### src/rtl/gshare_predictor_pkg.sv
// Shared constants for the gshare/bimodal direction predictor.
package gshare_predictor_pkg;
  localparam int ADDR_WIDTH        = 32;
  localparam int PRED_MODE_BIMODAL = 0;
  localparam int PRED_MODE_GSHARE  = 1;

  localparam logic [0:0] PRED_ST_INIT = 1'b0;
  localparam logic [0:0] PRED_ST_RUN  = 1'b1;
endpackage

### src/rtl/gshare_predictor_pht.sv
// Pattern-history table: counter array with one write port, a bypassed
// predict read (registered MSB) and a raw read for the commit update.
module gshare_predictor_pht #(
  parameter int IDX_BITS = 8,
  parameter int CNT_BITS = 2
) (
  input  logic                clk,
  input  logic                rst_n,
  input  logic                wr_en_in,
  input  logic [IDX_BITS-1:0] wr_idx_in,
  input  logic [CNT_BITS-1:0] wr_cnt_in,
  input  logic                rd_en_in,
  input  logic [IDX_BITS-1:0] rd_idx_in,
  output logic [CNT_BITS-1:0] rd_cnt_out,
  output logic                rd_taken_out,
  input  logic [IDX_BITS-1:0] upd_idx_in,
  output logic [CNT_BITS-1:0] upd_cnt_out
);
  localparam int DEPTH = 1 << IDX_BITS;

  logic [CNT_BITS-1:0] mem_q [DEPTH];
  logic                rd_taken_q;
  logic                rd_taken_d;

  // Write-first: a same-cycle update to the predicted entry is visible to the read.
  always_comb begin
    rd_cnt_out = mem_q[rd_idx_in];
    if (wr_en_in && (wr_idx_in == rd_idx_in)) begin
      rd_cnt_out = wr_cnt_in;
    end
  end

  always_comb begin
    rd_taken_d = rd_taken_q;
    if (rd_en_in) begin
      rd_taken_d = rd_cnt_out[CNT_BITS-1];
    end
  end

  always_ff @(posedge clk) begin
    if (wr_en_in) begin
      mem_q[wr_idx_in] <= wr_cnt_in;
    end
  end

  always_ff @(posedge clk or negedge rst_n) begin
    if (!rst_n) begin
      rd_taken_q <= 1'b0;
    end else begin
      rd_taken_q <= rd_taken_d;
    end
  end

  assign upd_cnt_out  = mem_q[upd_idx_in];
  assign rd_taken_out = rd_taken_q;
endmodule

### src/rtl/gshare_predictor.sv
// Fetch-stage direction predictor: PHT init sequencer, speculative GHR with
// ROB-driven mispredict recovery, index hashing and counter saturation.
module gshare_predictor
  import gshare_predictor_pkg::*;
#(
  parameter int IDX_BITS = 8,
  parameter int CNT_BITS = 2,
  parameter int GHR_LEN  = 8,
  parameter int MODE     = PRED_MODE_GSHARE
) (
  input  logic                  clk,
  input  logic                  rst_n_in,
  input  logic                  rdy_in,
  input  logic                  pred_req_in,
  input  logic [ADDR_WIDTH-1:0] pred_pc_in,
  output logic                  pred_valid_out,
  output logic                  pred_jump_out,
  output logic [GHR_LEN-1:0]    pred_ghr_out,
  output logic                  ready_out,
  input  logic                  upd_en_in,
  input  logic [ADDR_WIDTH-1:0] upd_pc_in,
  input  logic [GHR_LEN-1:0]    upd_ghr_in,
  input  logic                  upd_jump_in,
  input  logic                  upd_mispred_in
);
  localparam logic [CNT_BITS-1:0] INIT_VAL = CNT_BITS'((1 << (CNT_BITS - 1)) - 1);
  localparam logic [IDX_BITS-1:0] LAST_IDX = '1;

  function automatic logic [IDX_BITS-1:0] hash_idx(input logic [IDX_BITS-1:0] base,
                                                   input logic [GHR_LEN-1:0]  hist);
    logic [IDX_BITS-1:0] mix;
    mix = (MODE == PRED_MODE_GSHARE) ? IDX_BITS'(hist) : '0;
    return base ^ mix;
  endfunction

  function automatic logic [CNT_BITS-1:0] sat_step(input logic [CNT_BITS-1:0] cnt,
                                                   input logic                up);
    if (up) begin
      return (cnt == '1) ? cnt : cnt + CNT_BITS'(1);
    end
    return (cnt == '0) ? cnt : cnt - CNT_BITS'(1);
  endfunction

  // Truncating cast keeps this legal for a one-bit history.
  function automatic logic [GHR_LEN-1:0] shift_in(input logic [GHR_LEN-1:0] hist,
                                                  input logic               b);
    return GHR_LEN'({hist, b});
  endfunction

  logic [0:0]          state_q, state_d;
  logic [IDX_BITS-1:0] init_ptr_q, init_ptr_d;
  logic                ready_q, ready_d;
  logic [GHR_LEN-1:0]  ghr_q, ghr_d;
  logic                pred_valid_q, pred_valid_d;
  logic [GHR_LEN-1:0]  pred_ghr_q, pred_ghr_d;

  logic                pht_we;
  logic [IDX_BITS-1:0] pht_wr_idx;
  logic [CNT_BITS-1:0] pht_wr_cnt;
  logic [IDX_BITS-1:0] pred_idx;
  logic [IDX_BITS-1:0] upd_idx;
  logic [CNT_BITS-1:0] pred_cnt;
  logic [CNT_BITS-1:0] upd_cnt;
  logic                pred_fire;
  logic                run_rdy;
  logic                unused_bits;

  assign run_rdy   = rdy_in && (state_q == PRED_ST_RUN);
  assign pred_fire = run_rdy && pred_req_in;
  assign pred_idx  = hash_idx(pred_pc_in[IDX_BITS+1:2], ghr_q);
  assign upd_idx   = hash_idx(upd_pc_in[IDX_BITS+1:2], upd_ghr_in);

  always_comb begin
    pht_we     = 1'b0;
    pht_wr_idx = init_ptr_q;
    pht_wr_cnt = INIT_VAL;
    if (rdy_in) begin
      if (state_q == PRED_ST_INIT) begin
        pht_we = 1'b1;
      end else if (upd_en_in) begin
        pht_we     = 1'b1;
        pht_wr_idx = upd_idx;
        pht_wr_cnt = sat_step(upd_cnt, upd_jump_in);
      end
    end
  end

  always_comb begin
    state_d      = state_q;
    init_ptr_d   = init_ptr_q;
    ready_d      = ready_q;
    ghr_d        = ghr_q;
    pred_valid_d = pred_valid_q;
    pred_ghr_d   = pred_ghr_q;
    if (rdy_in) begin
      if (state_q == PRED_ST_INIT) begin
        init_ptr_d = init_ptr_q + IDX_BITS'(1);
        if (init_ptr_q == LAST_IDX) begin
          state_d = PRED_ST_RUN;
          ready_d = 1'b1;
        end
      end else begin
        pred_valid_d = pred_req_in;
        if (pred_req_in) begin
          pred_ghr_d = ghr_q;
          ghr_d      = shift_in(ghr_q, pred_cnt[CNT_BITS-1]);
        end
        // Recovery wins over the speculative shift of a same-cycle prediction.
        if (upd_en_in && upd_mispred_in) begin
          ghr_d = shift_in(upd_ghr_in, upd_jump_in);
        end
      end
    end
  end

  always_ff @(posedge clk or negedge rst_n_in) begin
    if (!rst_n_in) begin
      state_q      <= PRED_ST_INIT;
      init_ptr_q   <= '0;
      ready_q      <= 1'b0;
      ghr_q        <= '0;
      pred_valid_q <= 1'b0;
      pred_ghr_q   <= '0;
    end else begin
      state_q      <= state_d;
      init_ptr_q   <= init_ptr_d;
      ready_q      <= ready_d;
      ghr_q        <= ghr_d;
      pred_valid_q <= pred_valid_d;
      pred_ghr_q   <= pred_ghr_d;
    end
  end

  gshare_predictor_pht #(
    .IDX_BITS (IDX_BITS),
    .CNT_BITS (CNT_BITS)
  ) u_pred_pht (
    .clk          (clk),
    .rst_n        (rst_n_in),
    .wr_en_in     (pht_we),
    .wr_idx_in    (pht_wr_idx),
    .wr_cnt_in    (pht_wr_cnt),
    .rd_en_in     (pred_fire),
    .rd_idx_in    (pred_idx),
    .rd_cnt_out   (pred_cnt),
    .rd_taken_out (pred_jump_out),
    .upd_idx_in   (upd_idx),
    .upd_cnt_out  (upd_cnt)
  );

  assign unused_bits = ^{pred_pc_in[ADDR_WIDTH-1:IDX_BITS+2], pred_pc_in[1:0],
                         upd_pc_in[ADDR_WIDTH-1:IDX_BITS+2], upd_pc_in[1:0], pred_cnt};

  assign pred_valid_out = pred_valid_q;
  assign pred_ghr_out   = pred_ghr_q;
  assign ready_out      = ready_q;
endmodule

### config.mk
export PLATFORM = ihp-sg13g2
export DESIGN_NAME = gshare_predictor
export DESIGN_NICKNAME = d
export VERILOG_FILES = /design/src/rtl/gshare_predictor_pkg.sv /design/src/rtl/gshare_predictor_pht.sv /design/src/rtl/gshare_predictor.sv
export SDC_FILE = /design/constraint.sdc
export NUM_CORES = 1
export LEC_CHECK = 0
export BUFFER_PORTS_ARGS = -buffer_cell sg13g2_buf_2
export CORE_MARGIN = 17
export CORE_UTILIZATION = 25
export DETAILED_ROUTE_END_ITERATION = 10
export GPL_TIMING_DRIVEN = 1
export PLACE_DENSITY = 0.48
export SYNTH_ARGS = -nofsm -noshare
export SYNTH_HDL_FRONTEND = slang
export SYNTH_SLANG_ARGS = --single-unit
export TNS_END_PERCENT = 10
### constraint.sdc
create_clock -name clk -period 2.88 [get_ports clk]
set_input_delay 0.288 -clock clk [delete_from_list [all_inputs] [get_ports clk]]
set_output_delay 0.288 -clock clk [all_outputs]
set_load 0.01 [all_outputs]
; Word-level counts from Yosys, hierarchy flattened
; Memories as Yosys holds them, arrays and structs flattened.
; Cells that the tools add are included.
[totals]
ff_bits = 28
mem_bits_rw = 512
inputBits = 79
elab_cells = 52
memories = 1
[classes]
n_addsub = 3
eq_ne = 3
mux = 24
bitwise = 3
reduce_logical = 11
[mem_list]
columns = name, depth, word_bits, read_ports, rd_ports_with_merged_regs, write_ports, line
row1 = u_pred_pht.mem_q, 256, 2, 2, 0, 1, gshare_predictor_pht.sv:21  ; logic [CNT_BITS-1:0] mem_q [DEPTH];
[op_table]
columns = operator, n
row1 = $mux 8, 5
row2 = $mux 2, 8
row3 = $xor 8x8->8, 2
row4 = $mux 1, 11
row5 = $reduce_and 3->1, 3
row6 = $add 8x1->8 const B, 1
row7 = $eq 8x8->1, 1
row8 = $eq 8x8->1 const B, 1
row9 = $logic_and 1x1->1, 4
row10 = $reduce_and 2->1, 2
row11 = $add 2x1->2 const B, 1
row12 = $eq 2x2->1 const B, 1
row13 = $logic_not 2->1, 1
row14 = $reduce_bool 2->1, 1
row15 = $sub 2x1->2 const B, 1
row16 = $not 1->1, 1

; Logic depth before layout (Yosys ltp)
; Gate-level depths: netlist of the first run.
; An unclocked memory read counts as a cell.
[logic_depth]
depth_word = 12
depth_mapped = 17
mapped_depth_nobuf = 10

; Cells and area by module
; Synthesis of the first run repeated with hierarchy kept, for this count alone.
[unflattened]
cells_unflattened = 2282
hier_area_um2 = 56234.7
[by_module_without_submodules]
columns = module, n_inst, cells_each, area_each_um2
row1 = gshare_predictor_pht, 1, 2159, 53620.2
row2 = gshare_predictor, 1, 123, 2614.6

; Least setup slack after synthesis of the first run
; No wires, ideal clock.
[synth_timing]
kind = input port to flip-flop
startpoint = in upd_ghr_in[2]
endpoint = mem u_pred_pht.mem_q[100][1]
arrival_time_ps = 1988
setup_slack_ps = 770
path_stages = 16
cell_sequence = xnor2_1 buf_8 buf_16 buf_16 mux4_1 a221oi_1 a22oi_1 nand4_1 and4_1 buf_4 a21oi_1 o21ai_1 buf_8 buf_8 buf_8 o21ai_1
[synth_via]
elab_chain_len = 9
elab_cells_between_ends = 16
[synth_rtl]
columns = element, line
row1 = start: declaration, gshare_predictor.sv:22  ; input logic [GHR_LEN-1:0] upd_ghr_in,
row2 = $xor 8x8->8 (*), gshare_predictor.sv:33  ; return base ^ mix;
row3 = $mem_v2 256x2, --
row4 = $add 2x1->2 or $eq 2x2->1 (tied branches), gshare_predictor.sv:39  ; return (cnt == '1) ? cnt : cnt + CNT_BITS'(1);
row5 = $mux 2, gshare_predictor.sv:39
row6 = $mux 2, gshare_predictor.sv:38  ; if (up) begin
row7 = $mux 2, gshare_predictor.sv:41  ; return (cnt == '0) ? cnt : cnt - CNT_BITS'(1);
row8 = $mux 2, gshare_predictor.sv:80  ; end else if (upd_en_in) begin
row9 = $mux 2, gshare_predictor.sv:78  ; if (state_q == PRED_ST_INIT) begin
row10 = $mux 2, gshare_predictor.sv:77  ; if (rdy_in) begin
row11 = end: declaration, gshare_predictor_pht.sv:21
; Every way passes the cells marked *; elsewhere a longest branch is shown, timed or not. The select of a mux whose other input is x is not followed.

; Worst setup path after layout of the first run
[layout_timing]
startpoint = in upd_ghr_in[2]
endpoint = mem u_pred_pht.mem_q[79][1]
; Same word-level chain as after synthesis.

==> flow_summary.ini, run 1 <==
[cts]
numClockSinks = 540
clock_latency_ns = 0.36
cts_buffer_depth = 3
clkTransAtPathRegs_ns = 0.03
htreeDepth = 4
numCtsBuffers = 85
cts_root_buf = buf_16
tritoncts = built
ctsHoldBuffers = 0

[timing]
max_slew.worst_pin.slew_ns = 0.7912
setup_viol = 0
setup_slack_ns = 0.1377
drv_slew = 0
rsz0062_at_grt = no
finalClockSkew_ns = 0.02847
slew_headroom = 0.6845
whs_ns = 0.1661
setup_tns_ns = 0
fmax_mhz = 364.7
finalCriticalPeriod_ns = 2.742
finalHoldViolations = 0
fin_crit_sh = 0.9522
drv_fanout = 1

[layout]
area_growth_pct = 17.68
fin_nets = 3540
layout_common_cells = 763 x nand2_1, 540 x dfrbpq_1, 514 x o21ai_1, 512 x tiehi, 192 x mux4_1
antenna_cells = 0
drive_gt1_frac = 0.1080
num-fill-cells = 13720
final_common_cell = nand2_1

[yosys]
ys.flop_type = dfrbpq_1
ys_warn_count = 1
syn_avg_cell_area_sq_um = 19.74
ys_seq_area_frac = 0.4996
yosysUniqueCellTypes = 38
synth-seq-cells = 540
syn_area_sq_um = 52950
synth_cells = 2682

[setup_path]
reg2reg_slack_ns = 0.41
critPathRequiredTime_ns = 3.09
critPathKind = input pin to flip-flop
cp-end-kind = flip-flop
critPathMaxFanout = 8
arrival_ns = 2.96
start_kind = input pin

[power_and_ir_drop]
power.leakage_nw = 9618
ir_worst_vdd_uv = 10250
power_density_nw_per_um2 = 329.1

[run]
maxCapViolations = 0

[routing]
first_pass_iters = 4
via_count = 21470
drc = 0
finalWirelength_um = 124400
drtAntennaViolNets = 0
viasPerCell = 6.184
routedWlPerCell_um = 35.83
initialDrtViolationCount = 982

[grt]
grt_use_total = 0.06489
antenna_found_initial = 0
grt_pass1_vias = 21940
grt_max_degree = 17
globalRoute.totalOverflow = 0
grt_pass1_wl_um = 176900

[floorplan]
die_area_sq_um = 244200
fp.coreArea_sq_um = 210300
fp.dieW_um = 494.2
start_util = 0.2518
n_tap_cell = 0
die_h_um = 494.2
ios = 90
fp-row-count = 121

[run_status]
violations = fanout limit
status = complete, but fails checks

[place]
hpwlAfterDp_um = 94900
place.gp.congestion = 0.4544
pre_cts_ws_ns = -0.4210
io_buffers = 41

[min_path]
hold_class = input pin to async pin
## power breakdown
| part | switching, mW | total [mW] | internal (mW) |
|---|---|---|---|
| logic | 1.25 | 2.24 | 0.990 |
| clock network | 2.50 | 7.40 | 4.89 |
| registers | 0.159 | 10.9 | 10.7 |
## critical path: stages
cell	delay, ns
buf_2	0.07
xnor2_1	0.11
buf_8	0.14
buf_8	0.12
buf_1	0.17
mux4_1	0.28
a22oi_1	0.15
nand3_1	0.24
nand4_1	0.15
and4_1	0.26
a21oi_1	0.09
o21ai_1	0.13
buf_2	0.14
buf_4	0.19
buf_16	0.12
buf_8	0.07
buf_2	0.13
o21ai_1	0.09
## metal layers
layer | routed length [um] | vias to the layer above | track usage
Metal5 | 29 | - | 0
Metal4 | 2612 | 4 | 0.0007257
Metal3 | 57900 | 296 | 0.1112
Metal2 | 63870 | 10030 | 0.1510
Metal1 | - | 11140 | -
## layout make-up
class	instances	area (sq um)	area share
flip-flops and latches	540	26450	0.4246
multi-input cells	1903	22610	0.3629
repair buffers	413	5082	0.08156
clock buffers	97	4400	0.07061
tie cells	512	3716	0.05964
inverters	6	32.66	0.0005241
clock inverters	1	10.89	0.0001747
## cells by family after synthesis
family | share of synthesized area
muxes | 0.1652
buffers and inverters | 0.07316
DFF | 0.4996
and+or+nand+nor | 0.1442
other | 0.0001371
xor gates and xnor gates | 0.01124
AOI/OAI and AO/OA | 0.1064
## repair_timing
action                                  CTS  global route
gates resized for setup                   0             1
endpoints found under the setup margin    1             5
pin swaps                                 1             2
setup buffers                             3             0
## through the flow
stage | area, sq um | instances | util | total power [mW]
4_1_cts | 62310 | 3472 | 0.2963 | 20.59
3_3_place_gp | 57870 | 3370 | 0.2751 | 13.20
5_1_grt | 62310 | 3472 | 0.2963 | 21.08
2_1_floorplan | 56660 | 3193 | - | 12.46
3_5_place_dp | 57870 | 3371 | 0.2752 | 13.20
6_report | 62310 | 3472 | 0.2963 | 20.51
## sequential cells by signal, indices dropped and copies added, names as in the netlist
signal	count
ghr_q	8
pred_ghr_out	8
ready_out	1
u_pred_pht.mem_q	512
u_pred_pht.rd_taken_out	1
state_q	1
pred_valid_out	1
init_ptr_q	8
## synthesized netlist by cell type (2+ instances only)
cell type | instances | area share
dfrbpq_1 | 540 | 0.50
inv_1 | 6 | 0.00062
nand2b_1 | 9 | 0.0015
a21o_1 | 8 | 0.0019
mux2_1 | 79 | 0.027
nor4_1 | 4 | 0.00082
nor2_2 | 4 | 0.00082
and3_1 | 4 | 0.00096
nand4_1 | 15 | 0.0031
nor2_1 | 75 | 0.010
nor3_2 | 2 | 0.00062
or3_1 | 4 | 0.00096
buf_16 | 26 | 0.022
a22oi_1 | 41 | 0.0084
xor2_1 | 16 | 0.0044
buf_4 | 31 | 0.0085
a21oi_1 | 26 | 0.0045
xnor2_1 | 25 | 0.0069
and2_1 | 12 | 0.0021
a221oi_1 | 12 | 0.0033
nand2_1 | 763 | 0.10
nand3b_1 | 3 | 0.00072
nand3_1 | 26 | 0.0045
and4_1 | 3 | 0.00082
nor2b_1 | 13 | 0.0022
o21ai_1 | 514 | 0.088
mux4_1 | 192 | 0.14
nand2_2 | 31 | 0.0064
buf_2 | 60 | 0.010
buf_8 | 51 | 0.023
buf_1 | 64 | 0.0088
nor3_1 | 15 | 0.0026
or2_1 | 3 | 0.00051
## final timing paths
kind	startpoint	to	cells past startpoint
min reg2reg	u_pred_pht.mem_q[210][0]$_DFFE_PP_	u_pred_pht.mem_q[210][0]$_DFFE_PP_	2
min	rst_n_in	init_ptr_q[7]$_DFFE_PN0P_	1
max in group asynchronous	rst_n_in	pred_ghr_out[6]$_DFFE_PN0P_	2
max	upd_ghr_in[2]	u_pred_pht.mem_q[79][1]$_DFFE_PP_	18
min in group clk	pred_req_in	pred_valid_out$_DFFE_PN0P_	3
max reg2reg	ghr_q[2]$_DFFE_PN0P_	ghr_q[0]$_DFFE_PN0P_	11
Note: power is estimated with default switching activity, not from simulation.
==> run 2, diff against run 1 <==
--- a/config.mk
+++ b/config.mk
@@ -10,7 +10,8 @@
 export CORE_UTILIZATION = 25
 export DETAILED_ROUTE_END_ITERATION = 10
 export GPL_TIMING_DRIVEN = 1
-export PLACE_DENSITY = 0.48
+export PLACE_DENSITY_LB_ADDON = 0.2
+export SLEW_MARGIN = 20
 export SYNTH_ARGS = -nofsm -noshare
 export SYNTH_HDL_FRONTEND = slang
 export SYNTH_SLANG_ARGS = --single-unit
==> constraint.sdc (replaced) <==
create_clock -name clk -period 2.7 [get_ports clk]
set_input_delay 0.27 -clock clk [delete_from_list [all_inputs] [get_ports clk]]
set_output_delay 0.27 -clock clk [all_outputs]
set_load 0.01 [all_outputs]
==> run 2 against run 1 <==
Compared with the run above:
- the run still ends with fanout limit unresolved
- core utilization increased by 0.53 points
- register-to-register slack got worse by 0.10 ns
- clock-buffer cell count unchanged
- via count increased by 0.71%
- power increased by 7.6%
- sequential power increased by 6%
==> flow_summary.ini, run 2 (same netlist as run 1, synthesis figures left out) <==
[layout]
area_growth_pct = 19.78
largest_register = u_pred_pht.mem_q
antenna_cells = 0
final_common_cell = nand2_1
layout_common_cells = 763 x nand2_1, 540 x dfrbpq_1, 514 x o21ai_1, 512 x tiehi, 192 x mux4_1
design_area_sq_um = 63420
largest_reg_flops = 512
fin_cells = 3531
drive_gt1_frac = 0.1235
fin_nets = 3599

[grt]
grt_max_degree = 17
grt_pass1_vias = 22240
grt_use_total = 0.06828
globalRoute.totalOverflow = 0
antenna_found_initial = 0
grt_pass1_wl_um = 184200

[cts]
clkTransAtPathRegs_ns = 0.03
clock_latency_ns = 0.36
htreeDepth = 4
numCtsBuffers = 85
numClockSinks = 540
tritoncts = built
cts_root_buf = buf_16
cts_buffer_depth = 3

[timing]
max_slew.worst_pin.slew_ns = 0.4917
finalCriticalPeriod_ns = 2.548
drv_fanout = 1
slew_headroom = 0.8039
fin_crit_sh = 0.9438
setup_tns_ns = 0
drv_slew = 0
finalClockSkew_ns = 0.02301
fmax_mhz = 392.4
finalHoldViolations = 0
rsz0062_at_grt = no
setup_viol = 0

[routing]
wl_metal2_um = 66130
finalWirelength_um = 130600
first_pass_iters = 5
drc = 0
routedWlPerCell_um = 37.00
drtAntennaViolNets = 0
via_count = 21620
wl_metal3_um = 62120
viasPerCell = 6.124
wl_metal4_um = 2384
initialDrtViolationCount = 992

[run_status]
violations = fanout limit
status = complete, but fails checks

[setup_path]
crit_buf_inv = 9
worstPathCellList = buf_2 -> xnor2_1 -> buf_8 -> buf_16 -> buf_4 -> buf_8 -> mux4_1 -> a221oi_1 -> a22oi_1 -> nand4_1 -> and4_1 -> nand2b_1 -> a21oi_2 -> buf_8 -> buf_8 -> buf_2 -> buf_8 -> o21ai_1
crit_top_cell = buf_8
cp-end-kind = flip-flop
start_kind = input pin
crit_path_top_delay_cell = and4_1
cpPeakStageDelay_ns = 0.24
critPathRequiredTime_ns = 2.92
arrival_ns = 2.77
r2r_cells = 12
cp_top_family = buffers and inverters
r2r_end = ghr_q[0]$_DFFE_PN0P_
r2r-start = ghr_q[2]$_DFFE_PN0P_
critPathLaunch = upd_ghr_in[2]
critPathMaxFanout = 8
reg2reg_slack_ns = 0.31
critPathKind = input pin to flip-flop

[floorplan]
n_tap_cell = 0
fp-row-count = 121
die_h_um = 494.2
start_util = 0.2518
ios = 90
fp.dieW_um = 494.2
die_area_sq_um = 244200
fp.coreArea_sq_um = 210300

[place]
place_area_sq_um = 58960
io_buffers = 41
place.gp.congestion = 0.4465
hpwlAfterDp_um = 100100
placedCellCount = 3430

[power_and_ir_drop]
power.leakage_nw = 9563
ir_worst_vdd_uv = 15900
power_density_nw_per_um2 = 348.0

[run]
maxCapViolations = 0

[min_path]
hold_class = input pin to async pin
[run 2: cell types whose count changed in the layout (fill, tap and decap cells not counted)]
cell	delta
buf_16	+5
buf_2	+26
buf_4	+2
buf_8	+26
nor2_1	-2
nor2_2	+2
[run 2: final cells by class]
cell class	count	area [sq um]
inverter	6	32.66
multi-input combinational	1903	22620
clock buffer	97	4400
clock inverter	1	10.89
fill	13730	146900
tie	512	3716
sequential	540	26450
timing repair buffer	472	6187
[run 2: worst max path at each step]
stage	cells after the start	to
2_1_floorplan	16	u_pred_pht.mem_q[100][1]$_DFFE_PP_
5_1_grt	19	u_pred_pht.mem_q[156][0]$_DFFE_PP_
4_1_cts	18	u_pred_pht.mem_q[147][0]$_DFFE_PP_
6_report	18	u_pred_pht.mem_q[147][0]$_DFFE_PP_
3_5_place_dp	18	u_pred_pht.mem_q[234][0]$_DFFE_PP_
3_3_place_gp	17	u_pred_pht.mem_q[40][1]$_DFFE_PP_
[run 2: timing repair]
item	4_1_cts	5_1_grt
resized for setup	2	3
hold buffers	0	0
pin swaps	0	3
setup buffers	0	3
endpoints found under the setup margin	82	97
[run 2: report_power, final]
group / total (mW) / internal [mW] / switching (mW)
registers: 11.6 / 11.4 / 0.166
logic: 2.59 / 1.19 / 1.40
clock network: 7.89 / 5.22 / 2.66
total: 22.1 / 17.8 / 4.22
[run 2: per-stage QoR]
stage	total power, mW	setup slack (ns)	hold WS [ns]	utilization
after detailed placement	14.28	-0.4639	0.2761	0.2803
after global routing	22.73	0.007743	0.05143	0.3015
final	22.07	0.1517	0.1286	0.3015
after floorplan	13.29	0.6080	0.2622	-
after CTS	22.19	0.00002442	0.05673	0.3013
after global placement	14.29	-0.2447	0.2708	0.2802
[run 2: metal layers]
layer	GRT usage	part of all wire
Metal2	0.1554	0.51
Metal3	0.1199	0.48
Metal4	0.0006750	0.018
Metal5	0	0.00014
==> run 3, diff against run 2 <==
--- a/config.mk
+++ b/config.mk
@@ -6,7 +6,7 @@
 export NUM_CORES = 1
 export LEC_CHECK = 0
 export BUFFER_PORTS_ARGS = -buffer_cell sg13g2_buf_2
-export CORE_MARGIN = 17
+export CORE_ASPECT_RATIO = 1.4
 export CORE_UTILIZATION = 25
 export DETAILED_ROUTE_END_ITERATION = 10
 export GPL_TIMING_DRIVEN = 1
==> run 3 against run 2 <==
Compared with the run above:
- the run still ends with fanout limit unresolved
- combinational power fell by 2%
- fmax fell by 0.42%
- largest cell class unchanged
- first-iteration DRC count rose by 11%
- clock skew rose by 0.0022 ns
- sequential share of layout area rose by 0.17 points
- register-to-register slack got worse by 0.09 ns
- cell count fell by 0.85%
- wire length rose by 4.4%
==> flow_summary.ini, run 3 (same netlist as run 1, synthesis figures left out) <==
[run_status]
status = complete, but fails checks
violations = fanout limit

[setup_path]
arrival_ns = 2.79
start_kind = input pin
critPathKind = input pin to flip-flop
critPathMaxFanout = 8
critPathRequiredTime_ns = 2.93
cp-end-kind = flip-flop

[grt]
globalRoute.totalOverflow = 0
grt_max_degree = 17
grt_pass1_wl_um = 189800
grt_pass1_vias = 21970
antenna_found_initial = 0
grt_use_total = 0.07121

[floorplan]
ios = 90
fp.dieW_um = 424.0
start_util = 0.2523
fp-row-count = 143
n_tap_cell = 0
fp.coreArea_sq_um = 209900
die_h_um = 579.5
die_area_sq_um = 245700

[cts]
numCtsBuffers = 85
cts_buffer_depth = 3
tritoncts = built
clock_latency_ns = 0.36
clkTransAtPathRegs_ns = 0.02
ctsHoldBuffers = 0
cts_resized = 0
numClockSinks = 540
cts_root_buf = buf_16
htreeDepth = 4
postCtsSetupBuffers = 0

[power_and_ir_drop]
power.leakage_nw = 9543
ir_worst_vdd_uv = 32600
power_density_nw_per_um2 = 349.2

[place]
place_area_sq_um = 58750
hpwlAfterDp_um = 106400
io_buffers = 41
place.gp.congestion = 0.4488

[routing]
routedWlPerCell_um = 38.95
wl_metal2_um = 77370
drc = 0
wl_metal3_um = 55530
via_count = 22110
finalWirelength_um = 136400
drtAntennaViolNets = 0
first_pass_iters = 4
wl_metal4_um = 3450
viasPerCell = 6.316
initialDrtViolationCount = 1103

[layout]
design_area_sq_um = 63160
fin_nets = 3569
num-fill-cells = 13730
final_common_cell = nand2_1
largest_reg_flops = 512
layout_common_cells = 763 x nand2_1, 540 x dfrbpq_1, 514 x o21ai_1, 512 x tiehi, 192 x mux4_1
antenna_cells = 0
area_growth_pct = 19.29
drive_gt1_frac = 0.1205
largest_register = u_pred_pht.mem_q

[timing]
finalHoldViolations = 0
fmax_mhz = 390.8
finalCriticalPeriod_ns = 2.559
slew_headroom = 0.8085
fin_crit_sh = 0.9478
drv_slew = 0
finalClockSkew_ns = 0.02517
max_slew.worst_pin.slew_ns = 0.4801
rsz0062_at_grt = no
setup_tns_ns = 0
setup_viol = 0
drv_fanout = 1

[run]
maxCapViolations = 0

[min_path]
hold_class = input pin to async pin
[run 3: cell type report]
| class | instances | area [sq um] | area share |
|---|---|---|---|
| Tie cell | 512 | 3716 | 0.05883 |
| Multi-Input combinational cell | 1903 | 22610 | 0.3580 |
| Sequential cell | 540 | 26450 | 0.4188 |
| Inverter | 6 | 32.66 | 0.0005171 |
| Timing Repair Buffer | 442 | 5935 | 0.09396 |
| Clock inverter | 1 | 10.89 | 0.0001724 |
| Clock buffer | 97 | 4400 | 0.06966 |
[run 3: metal layers]
| metal | up-vias | track usage | share of wire |
|---|---|---|---|
| Metal5 | - | 0 | 0.000029 |
| Metal4 | 2 | 0.0008836 | 0.025 |
| Metal3 | 401 | 0.1071 | 0.41 |
| Metal2 | 10490 | 0.1832 | 0.57 |
| Metal1 | 11220 | - | - |
[run 3: metrics by stage]
stage	util	power [mW]	hold slack, ns	setup slack, ns	instances
global placement	0.2799	14.24	0.2704	-0.2291	3403
detailed placement	0.2799	14.25	0.2750	-0.2101	3403
floorplan	-	13.29	0.2622	0.6080	3193
CTS	0.3009	22.16	0.03428	0.1995	3501
global route	0.3009	22.69	0.007404	0.03583	3501
finish	0.3009	22.06	0.1661	0.1409	3501
[run 3: final timing paths]
path	start	to	slack, ns	cells past startpoint
max	upd_ghr_in[2]	u_pred_pht.mem_q[98][1]$_DFFE_PP_	0.14	17
min	rst_n_in	pred_ghr_out[0]$_DFFE_PN0P_	0.17	1
max reg2reg	ghr_q[2]$_DFFE_PN0P_	ghr_q[0]$_DFFE_PN0P_	0.22	12
min reg2reg	u_pred_pht.mem_q[210][0]$_DFFE_PP_	u_pred_pht.mem_q[210][0]$_DFFE_PP_	0.28	2
max in group asynchronous	rst_n_in	ready_out$_DFFE_PN0P_	2.01	3
min in group clk	pred_req_in	u_pred_pht.rd_taken_out$_DFFE_PN0P_	0.19	3
[run 3: worst max-delay path, stage by stage]
cell and delay [ns]:
buf_2 0.06, buf_2 0.08, xor2_1 0.17, buf_1 0.17, buf_2 0.18, buf_1 0.22, a221oi_1 0.08, a21o_1 0.12
a21oi_1 0.09, nand4_1 0.33, and4_1 0.24, a21oi_1 0.10, o21ai_1 0.13, buf_2 0.18, buf_4 0.14, buf_4 0.11
o21ai_1 0.09
[run 3: power breakdown]
part           switching [mW]  internal, mW  total (mW)
logic                    1.37          1.16        2.53
clock network            2.69          5.22        7.92
registers               0.178          11.4        11.6
total                    4.24          17.8        22.1
